$ cat src/rtl/zx_pkg.sv
// Shared Spectrum clocking definitions: machine model codes, CPU turbo codes and the
// page-contention lookup used by the CPU clock generator.
package zx_pkg;

  localparam logic [1:0] MODEL_48K  = 2'd0;
  localparam logic [1:0] MODEL_128K = 2'd1;
  localparam logic [1:0] MODEL_P3   = 2'd2;
  localparam logic [1:0] MODEL_NONE = 2'd3;

  typedef enum logic [1:0] {
    TURBO_1X = 2'd0,
    TURBO_2X = 2'd1,
    TURBO_4X = 2'd2
  } turbo_t;

  // 4000-7FFF is contended on every ULA model; C000-FFFF only for the odd (128K) or
  // high (+3) RAM pages.
  function automatic logic contended(input logic [1:0] model, input logic [1:0] a15_14,
                                     input logic [2:0] ram_page);
    logic hit;
    logic unused_page_bit;
    hit = 1'b0;
    unused_page_bit = ram_page[1];
    if (model != MODEL_NONE && a15_14 == 2'b01) begin
      hit = 1'b1;
    end else if (a15_14 == 2'b11) begin
      if (model == MODEL_128K) hit = ram_page[0];
      else if (model == MODEL_P3) hit = ram_page[2];
    end
    return hit;
  endfunction

endpackage

$ cat src/rtl/zx_ce_div.sv
// Master-clock divider: free-running phase counter and the fixed-phase pixel/PSG enables.
// Each enable is a registered decode of the current count, so it lags the count by one clock.
module zx_ce_div
  import zx_pkg::*;
#(
  parameter int DIV_LOG2 = 4
) (
  input  logic                clock,
  input  logic                reset,
  output logic [DIV_LOG2-1:0] ce,
  output logic                cep2x,
  output logic                cep1x,
  output logic                ne3M5,
  output logic                pe3M5
);

  localparam logic [DIV_LOG2-1:0] CE_LAST = '1;
  localparam logic [DIV_LOG2-1:0] CE_HALF = DIV_LOG2'((1 << (DIV_LOG2 - 1)) - 1);

  always_ff @(posedge clock or negedge reset) begin
    if (!reset) begin
      ce    <= '0;
      cep2x <= 1'b0;
      cep1x <= 1'b0;
      ne3M5 <= 1'b0;
      pe3M5 <= 1'b0;
    end else begin
      ce    <= ce + 1'b1;
      cep2x <= (ce[1:0] == 2'b11);
      cep1x <= (ce[2:0] == 3'b111);
      ne3M5 <= (ce == CE_HALF);
      pe3M5 <= (ce == CE_LAST);
    end
  end

endmodule

$ cat src/rtl/zx_cpu_clkgen.sv
// CPU clock-enable generator: fixed-phase enables from zx_ce_div plus turbo selection and
// ULA memory/IO contention that withholds whole ne/pe CPU periods.
module zx_cpu_clkgen
  import zx_pkg::*;
#(
  parameter int DIV_LOG2 = 4,
  parameter bit TURBO_EN = 1'b1
) (
  input  logic        clock,
  input  logic        reset,
  input  logic [1:0]  model,
  input  logic [1:0]  turbo,
  input  logic        vduC,
  input  logic        mreq,
  input  logic        iorq,
  input  logic [15:0] a,
  input  logic [2:0]  ramPage,
  output logic        cep2x,
  output logic        cep1x,
  output logic        ne3M5,
  output logic        pe3M5,
  output logic        necpu,
  output logic        pecpu,
  output logic        stalled
);

  localparam logic [DIV_LOG2-1:0] CE_LAST = '1;
  localparam logic [DIV_LOG2-1:0] CE_HALF = DIV_LOG2'((1 << (DIV_LOG2 - 1)) - 1);

  logic [DIV_LOG2-1:0] ce;
  turbo_t              turbo_req;
  turbo_t              turbo_act;
  logic                ne_slot;
  logic                pe_slot;
  logic                ula_io;
  logic                io_contend;
  logic                withhold;
  logic                bypass;
  logic                t1;
  logic                hold;
  logic                unused_addr;

  zx_ce_div #(.DIV_LOG2(DIV_LOG2)) u_div (
    .clock (clock),
    .reset (reset),
    .ce    (ce),
    .cep2x (cep2x),
    .cep1x (cep1x),
    .ne3M5 (ne3M5),
    .pe3M5 (pe3M5)
  );

  assign unused_addr = ^a[13:1];

  always_comb begin
    turbo_req = TURBO_1X;
    if (TURBO_EN && turbo != 2'd3) turbo_req = turbo_t'(turbo);
  end

  // Every mode places a pe on the last count, so switching there can never double-pulse.
  always_comb begin
    ne_slot = 1'b0;
    pe_slot = 1'b0;
    case (turbo_act)
      TURBO_4X: begin
        ne_slot = (ce[1:0] == 2'd1);
        pe_slot = (ce[1:0] == 2'd3);
      end
      TURBO_2X: begin
        ne_slot = (ce[2:0] == 3'd3);
        pe_slot = (ce[2:0] == 3'd7);
      end
      default: begin
        ne_slot = (ce == CE_HALF);
        pe_slot = (ce == CE_LAST);
      end
    endcase
  end

  assign ula_io     = !iorq && !a[0];
  assign io_contend = ula_io && (model == MODEL_48K || model == MODEL_128K);
  assign withhold   = vduC && t1 && (contended(model, a[15:14], ramPage) || io_contend);
  assign bypass     = (turbo_act != TURBO_1X) || (model == MODEL_NONE);

  // The withhold decision is taken at the ne slot and held for the matching pe slot.
  always_ff @(posedge clock or negedge reset) begin
    if (!reset) begin
      turbo_act <= TURBO_1X;
      t1        <= 1'b0;
      hold      <= 1'b0;
      necpu     <= 1'b0;
      pecpu     <= 1'b0;
      stalled   <= 1'b0;
    end else begin
      necpu <= 1'b0;
      pecpu <= 1'b0;
      if (ce == CE_LAST) turbo_act <= turbo_req;
      if (bypass) begin
        necpu   <= ne_slot;
        pecpu   <= pe_slot;
        hold    <= 1'b0;
        stalled <= 1'b0;
        if (pe_slot) t1 <= mreq && !ula_io;
      end else begin
        if (ne_slot) begin
          hold  <= withhold;
          necpu <= !withhold;
          if (withhold) stalled <= 1'b1;
        end
        if (pe_slot && !hold) begin
          pecpu   <= 1'b1;
          stalled <= 1'b0;
          t1      <= mreq && !ula_io;
        end
      end
    end
  end

endmodule

$ cat config.mk
export PLATFORM = asap7
export DESIGN_NAME = zx_cpu_clkgen
export DESIGN_NICKNAME = d
export VERILOG_FILES = /design/src/rtl/zx_pkg.sv /design/src/rtl/zx_ce_div.sv /design/src/rtl/zx_cpu_clkgen.sv
export SDC_FILE = /design/constraint.sdc
export NUM_CORES = 1
export LEC_CHECK = 0
export CAP_MARGIN = 10
export CORE_MARGIN = 1.2
export CORE_UTILIZATION = 50
export CORNER = TC
export DETAILED_ROUTE_END_ITERATION = 8
export DONT_BUFFER_PORTS = 1
export HOLD_SLACK_MARGIN = 6.0
export PLACE_DENSITY = 0.77
export SYNTH_ARGS = -nofsm -noshare
export SYNTH_HDL_FRONTEND = slang
export SYNTH_HIERARCHICAL = 1
export SYNTH_MINIMUM_KEEP_SIZE = 0
export SYNTH_SLANG_ARGS = --single-unit
$ cat constraint.sdc
# times in ps, capacitances in fF
create_clock -name clock -period 770 [get_ports clock]
set_input_delay 115.5 -clock clock [delete_from_list [all_inputs] [get_ports clock]]
set_output_delay 115.5 -clock clock [all_outputs]
set_load 1 [all_outputs]
; ---- Yosys cells after proc, flatten, opt, wreduce, memory -nomap -nowiden
; Cells that the tools add are included.
[totals]
ff_bits = 15
[op_classes]
addsub = 1
n_eq_ne = 16
n_mux = 20
n_reduce_logical = 23
[ops]
columns = cell, n
row1 = two-way mux 1 bit, 17
row2 = "equality test 2 bit, second input constant", 5
row3 = "equality test 2 x 1 -> 1 bit, second input constant", 4
row4 = logical AND 1 bit, 7
row5 = "inequality test 2 bit, second input constant", 3
row6 = nonzero test 2 bit, 3
row7 = nonzero test 3 bit, 2
row8 = logical NOT 1 bit, 5
row9 = "adder 4 x 1 -> 4 bit, second input constant", 1
row10 = "equality test 4 x 3 -> 1 bit, second input constant", 1
row11 = "equality test 4 bit, second input constant", 1
row12 = one-hot mux 1 bit (2 select lines), 2
row13 = AND reduction 2 bit, 2
row14 = "equality test 3 x 2 -> 1 bit, second input constant", 1
row15 = "equality test 3 bit, second input constant", 1
row16 = logical OR 1 bit, 3
row17 = logical NOT 2 bit, 1
row18 = two-way mux 2 bit, 1

; ---- Longest topological paths before layout
; Gate-level depths: netlist of run 1.
[logic_depth]
depth_word = 11
depth_mapped = 7
ltp_nobuf = 7

; ---- By module
; The synthesis of run 1 kept the hierarchy.
[by_module_without_submodules]
columns = mod, instances, cells_each, area_per_inst_um2, seq_area_each_um2
row1 = zx_cpu_clkgen, 1, 57, 6.955, 2.654
row2 = zx_ce_div, 1, 24, 4.549, 3.033

; ---- Worst setup path after synthesis of run 1
; No wires, ideal clock.
[synth_path]
kind = register -> register
from = reg u_div.ce[2]
to = reg stalled
setup_ps = 19.7
t_arrival_ps = 236.3
required_time_ps = 750.3
slack_ps = 513.9
path_stages_with_launch = 8
path_buffers = 0
synth_period_minus_slack_ps = 256.1
path_cell_list = DFFASRHQNx1 INVx1 INVx1 OR4x1 AND4x1 OR2x6 NOR2x2 OA211x2
[synth_between]
elab_chain_len = 5
elab_cells_between_ends = 12
[synth_lines]
columns = element, line
row1 = "start, declared", zx_ce_div.sv:10  ; output logic [DIV_LOG2-1:0] ce,
row2 = "start signal, assigned", zx_ce_div.sv:28  ; ce <= ce + 1'b1;
row3 = equality test 4 bit / equality test 3 bit (equally long branches), "zx_cpu_clkgen.sv:75, zx_cpu_clkgen.sv:71"
row4 = one-hot mux 1 bit (2 select lines), zx_cpu_clkgen.sv:64  ; case (turbo_act)
row5 = logical AND 1 bit, zx_cpu_clkgen.sv:110  ; if (pe_slot && !hold) begin
row6 = nonzero test 3 bit (no line) / two-way mux 1 bit (equally long branches), n/a
row7 = AND reduction 2 bit (no line) / two-way mux 1 bit (equally long branches), n/a
row8 = "end signal, assigned", zx_cpu_clkgen.sv:102  ; stalled <= 1'b0;
row9 = "end signal, assigned", zx_cpu_clkgen.sv:108  ; if (withhold) stalled <= 1'b1;
row10 = "end signal, assigned", zx_cpu_clkgen.sv:112  ; stalled <= 1'b0;
row11 = "end, declared", zx_cpu_clkgen.sv:24  ; output logic stalled
; Parallel ways exist; a longest one is shown, timed or not.
; A chain may end at the register's enable or synchronous reset.

; ---- Final worst setup path of run 1
; Ends and elaborated chain as after synthesis.

==> results of run 1 <==
stage by stage:
stage                     util (%)  setup slack, ps  hold slack [ps]  total power, W  std cells
after floorplan                  -              514             59.7       0.0000180         94
after global placement        59.9              507             61.6       0.0000181        128
after detailed placement      59.9              504             64.8       0.0000182        128
after CTS                     61.2              499             44.6       0.0000303        132
after global routing          61.2              489             40.2       0.0000317        132
final                         61.2              498             44.7       0.0000302        132
state kept, by name, summed over array words and instances (netlist names):
signal       count
hold             1
necpu            1
pecpu            1
stalled          1
t1               1
turbo_act        2
u_div/ce         4
u_div/cep1x      1
u_div/cep2x      1
u_div/ne3M5      1
u_div/pe3M5      1
cell type report:
class                   instances  area, sq um
inverters                      21        0.919
fillers                       120         8.46
tie cells                      15        0.656
multi-input cells              43         4.81
well taps                      34        0.991
clock buffers                   4        0.292
flip-flops and latches         15         5.69
kinds of logic after synthesis:
kind of cell | after synthesis | synth area share, %
AND/OR/NAND/NOR | 23 | 22.6
buffers and inverters | 21 | 7.98
AO/OA/AOI/OAI | 17 | 14.8
flip-flops | 15 | 49.4
XOR/XNOR | 3 | 4.44
other | 2 | 0.760
power groups by stage:
| stage | registers (W) | clock network (W) | logic, W |
|---|---|---|---|
| after floorplan | 0.0000149 | 0 | 0.00000305 |
| after global placement | 0.0000149 | 0 | 0.00000315 |
| after detailed placement | 0.0000150 | 0 | 0.00000320 |
| after CTS | 0.0000145 | 0.0000126 | 0.00000321 |
| after global routing | 0.0000145 | 0.0000137 | 0.00000348 |
| final | 0.0000145 | 0.0000125 | 0.00000324 |
worst max-delay path: stages (launching register included):
cell         delay [ps]
DFFASRHQNx1          84
INVx1                32
INVx1                16
OR4x1                38
AND4x1               21
OR2x6                28
NOR2x2               11
OA211x2              25
synthesized netlist by cell type (all sizes together), types with 2 or more instances:
master | instances | area (sq um)
AND2 | 4 | 0.408
AND4 | 2 | 0.204
AO21 | 7 | 0.612
DFFASRHQN | 15 | 5.69
INV | 21 | 0.919
NAND2 | 5 | 0.496
NOR2 | 2 | 0.292
OA21 | 5 | 0.510
OA211 | 2 | 0.233
OAI21 | 2 | 0.233
OR3 | 5 | 0.437
OR4 | 2 | 0.204
TIEHI | 2 | 0.0875
XNOR2 | 2 | 0.350
worst paths after layout:
path,cells past startpoint,end,slack [ps],startpoint
setup / recovery,7,stalled,498,u_div/ce[2]
max in group asynchronous,0,u_div/ce[2],710,reset
min in group clock,1,u_div/ce[3],64,u_div/ce[3]
setup reg to reg,7,stalled,498,u_div/ce[2]
hold reg to reg,1,u_div/ce[3],64,u_div/ce[3]
hold / removal,0,turbo_act[0],45,reset
routing by layer:
layer	track usage [%]	routed length, um	vias to the layer above
M7	0	0	-
M6	0	0	0
M5	3.45	20	0
M4	2.21	18	19
M3	8.96	79	39
M2	7.89	44	360
M1	-	-	268
placed cells by master, fill, tap and decap left out, drive strengths merged:
master	instances
OR3	5
BUF	4
XOR2	1
OR4	2
OAI21	2
OA211	2
AO21	7
AND2	4
NAND2	5
DFFASRHQN	15
OA21	5
AOI21	1
NOR2	2
AND4	2
TIEHI	15
AND3	1
NOR3	1
INV	21
OR2	1
XNOR2	2
==> results by group, run 1 <==
Outcome
  – Outcome: finished, final reports clean

Clocking
  – CTS tree: built
  – Root buffer cell: BUFx2
  – CTS sink cnt: 15
  – CTS Hold Bufs: 0
  – Htree depth: 1
  – PostCTS Resize Cnt: 0
  – Clock slew at reported path FFs: 27 ps
  – Skew-Pair Late Insertion Delay: 43 ps
  – Buffer depth of the longest clock path: 2
  – CTS buffer count: 3
  – Post CTS Setup Buffer Count: 0

Finish
  – Layout cell share with drive strength beyond 1: 21.4%
  – Cell area after layout: 13.4 sq um
  – Syn-to-layout area delta: 16.1%
  – # nets final: roughly 130
  – Antenna Cells: 0

Critical path
  – WP data required: about 800 ps
  – Critical Path AT: 299 ps
  – Worst setup SP type: flip-flop
  – CP Max Fanout: 4
  – Setup CP Type: reg2reg
  – Critical Path End Type: flip-flop

Logic synthesis
  – Synth Area per Inst: 0.142 sq um
  – Seq cells post-synth: 15
  – Yosys cell types: 21
  – Synthesized instance count: 81
  – Asr flop ratio synth: 100%
  – Ys Warns: 33
  – Top FF cell, synth: DFFASRHQNx1
  – Post-synthesis sequential area ratio: 49.4%
  – Synthesized area: approximately 12 sq um

Detailed routing
  – Post-route ant nets: 0
  – Wire per inst: approximately 1.2 um
  – WL final: 162 um
  – Number of DRC markers after the initial detailed-route iteration: 9
  – DRC Markers: 0
  – Vias: about 700
  – DR vias/cell: around 5.2
  – Initial DRT Pass Iterations: 3

Power
  – Clock share of power: approximately two fifths
  – VDD IR max: 0.762 mV
  – Combinational power share: between 10% and 20%
  – Total power divided by cell area: about 2300 nW/um^2
  – Sequential share of power: a little under half
  – P_int: ~0.000021 W
  – Switching pwr: just over 0.000009 W
  – Leakage: 8.59 nW
  – Net Sw Frac: between 30% and 40%

Floorplan
  – Area of the core: 21.8 sq um
  – I/O pin count: 35
  – Die height: ~7.2 um
  – Die Area: about 52 sq um
  – Starting Density: 52.7%
  – Row count: 17
  – Chip width: roughly 7 um

STA
  – RSZ-0062 raised after global routing: false
  – Fin crit share: a little over a third
  – Worst relative slew slack: between 70 and 80%
  – Final Hold Viols: 0
  – Crit path time final: around 270 ps
  – Final TNS setup: 0 ps
  – Slew Viols, Final: 0
  – Least-Margin Pin Slew: around 75 ps
  – F_max: 3.68 GHz
  – Post-route clock skew: 3.33 ps
  – Setup violators final: 0

GRT
  – Grt total ovfl: 0
  – Pin count of the biggest net entering global routing: 16
  – Vias in the first global route: between 700 and 800
  – First-pass GRT wire length: around 300 um
  – GRT Util Overall: about 4.6%

Place
  – DP Area: between 10 and 15 sq um
  – RePlAce Congestion: between 0.4 and 0.5
  – Port bufs: 0
  – DP Wirelength: 137 um

Flow run
  – Max Cap Viol: 0

Worst hold path
  – Hold crit path type: in2async
No activity file was read; power rests on OpenSTA's default activity.
==> run 2: changes to the inputs <==
Settings changed: PLACE_DENSITY 0.77 to 0.79.
Clock period 770 ps to 250 ps, I/O delays scaled along.
==> results by group, run 2 (synthesis gave the netlist of run 1 again) <==
Critical path
  – Reg2reg end: hold
  – Crit path from: turbo_act[1]
  – R2r worst-path depth: 6 (-1)
  – Setup CP Type: reg2reg
  – R2R Setup Slk: 10 ps (-488 ps)
  – Critical Path End Type: flip-flop
  – WP data required: 276 ps (-521 ps)
  – Crit Reg-Reg Startpoint: turbo_act[1]
  – CP Max Fanout: 5 (+1)
  – Critical Path End: hold
  – Worst setup SP type: flip-flop
  – Critical Path AT: 265 ps (-33 ps)

Finish
  – Layout cell share with drive strength beyond 1: 29.6% (+8.2 points)
  – Fill cells: 110 (-8.3%)
  – # nets final: 137 (+7.9%)
  – Multi-input gate area: 4.81 sq um (unchanged)
  – Flip-flop count of the largest register after layout: 4 (unchanged)
  – Biggest register: u_div/ce
  – Syn-to-layout area delta: 23.7%
  – Storage element area: 5.69 sq um (unchanged)
  – Antenna Cells: 0 (unchanged)
  – Finished Layout Cells: 142 (+7.6%)
  – Most frequent cells in the layout: INVx1, DFFASRHQNx1, TIEHIx1
  – Biggest regs: u_div/ce (4), turbo_act (2)
  – Commonest non-fill, non-tap cell in the layout: INVx1

Floorplan
  – Die height: 7.20 um (unchanged)
  – Starting Density: 52.7% (unchanged)
  – Die Area: 51.8 sq um (unchanged)
  – Chip width: 7.20 um (unchanged)
  – Row count: 17 (unchanged)
  – I/O pin count: 35 (unchanged)
  – Area of the core: 21.8 sq um (unchanged)

GRT
  – Pin count of the biggest net entering global routing: 16 (unchanged)
  – GRT Util Overall: 4.67% (+0.12 points)
  – First-pass GRT wire length: 301 um (+2.0%)
  – Grt total ovfl: 0 (unchanged)
  – M2 usage: 7.85% (-0.039 points)
  – Vias in the first global route: 751 (+2.6%)
  – M3 Use GR: 9.34% (+0.38 points)
  – M4 GRT Util: 2.46% (+0.25 points)
  – GRT busiest layer: M3

Clocking
  – CTS sink cnt: 15 (unchanged)
  – Buffer depth of the longest clock path: 2 (unchanged)
  – CTS tree: built
  – CTS buffer count: 3 (unchanged)
  – Skew-Pair Late Insertion Delay: 43 ps (about the same)
  – Root buffer cell: BUFx2
  – Htree depth: 1 (unchanged)
  – Clock slew at reported path FFs: 26 ps (about the same)

Detailed routing
  – DRC Markers: 0 (unchanged)
  – Post-route ant nets: 0 (unchanged)
  – WL final: 171 um (+5.6%)
  – Wire per inst: 1.20 um (-1.9%)
  – Initial DRT Pass Iterations: 2 (-1)
  – DR vias/cell: 5.30 (+1.9%)
  – Number of DRC markers after the initial detailed-route iteration: 24 (+15)
  – Vias: 752 (+9.6%)

Worst hold path
  – Hold crit path type: in2reg

Power
  – VDD IR max: 3.02 mV (+300%)
  – Total power divided by cell area: 6720 nW/um^2 (+200%)
  – Total design power: 0.0000957 W (+220%)
  – Leakage: 10.1 nW (+17%)

Place
  – RePlAce Congestion: 0.453 (about the same)
  – Port bufs: 0 (unchanged)
  – Cells after DPL: 132 (+3.1%)
  – DP Wirelength: 143 um (+4.4%)

STA
  – Final TNS setup: 0 ps (unchanged)
  – Worst relative slew slack: 80.7% (+4.0 points)
  – Crit path time final: 240 ps (-32.2 ps)
  – Setup violators final: 0 (unchanged)
  – RSZ-0062 raised after global routing: false
  – F_max: 4.17 GHz (+13%)
  – Fin crit share: 95.9% (+61 points)
  – Final Hold Viols: 0 (unchanged)
  – Least-Margin Pin Slew: 61.8 ps (-12.9 ps)
  – Post-route clock skew: 4.06 ps (+0.733 ps)
  – Slew Viols, Final: 0 (unchanged)

Flow run
  – Max Cap Viol: 0 (unchanged)

Outcome
  – Outcome: finished, final reports clean
[run 2: changes by cell type in the layout (fill, tap and decap cells not counted), sizes merged]
| cell | before | now |
|---|---|---|
| BUF | 4 | 14 |
[run 2: cell type report]
class	instances	share of cell area (%)
tie cells	15	4.61
multi-input cells	43	33.8
repair buffers	10	6.05
inverters	21	6.56
flip-flops and latches	15	40.0
clock buffers	4	2.05
well taps	34	6.97
[run 2: critical path, stage by stage (launching register included)]
cell and delay, ps:
DFFASRHQNx1 82, INVx1 27, OR3x1 20, AND4x1 32
OR2x6 24, AND2x4 18, OA21x2 19
[run 2: how the worst min path moves through the flow]
stage	from	to	slack [ps]	depth (start not counted)
floorplan	reset	hold	16	0
global placement	reset	u_div/ne3M5	17	0
detailed placement	reset	u_div/ne3M5	17	0
CTS	turbo[0]	turbo_act[0]	7	3
global route	turbo[1]	turbo_act[1]	7	2
finish	turbo[0]	turbo_act[0]	8	3
[run 2: layer usage]
| layer | up-vias | routed length, um |
|---|---|---|
| M1 | 287 | - |
| M4 | 16 | 18 |
| M2 | 406 | 50 |
| M3 | 43 | 84 |
| M7 | - | 0 |
| M6 | 0 | 0 |
| M5 | 0 | 17 |
[run 2: power by group]
part	internal, W	switching [W]
Sequential	0.0000433	0.000000903
Combinational	0.00000644	0.00000740
Clock	0.0000163	0.0000213
[run 2: timing repair]
action / in CTS / in global routing
setup endpoints to repair: 0 / 1
gates resized for setup: 0 / 0
endpoints found under the hold margin: 17 / 0
setup buffers: 0 / 1
hold buffers: 5 / 0
[run 2: stage by stage]
stage / instance area, sq um / hold slack, ps / utilization, % / setup WS [ps]
finish: 14.2 / 7.63 / 65.2 / 10.3
global route: 14.2 / 6.80 / 65.2 / 0.873
CTS: 14.1 / 7.46 / 64.6 / 7.28
detailed placement: 13.4 / 16.6 / 61.6 / 13.8
global placement: 13.4 / 16.6 / 61.6 / 15.3
floorplan: 12.1 / 16.3 / - / 0.783
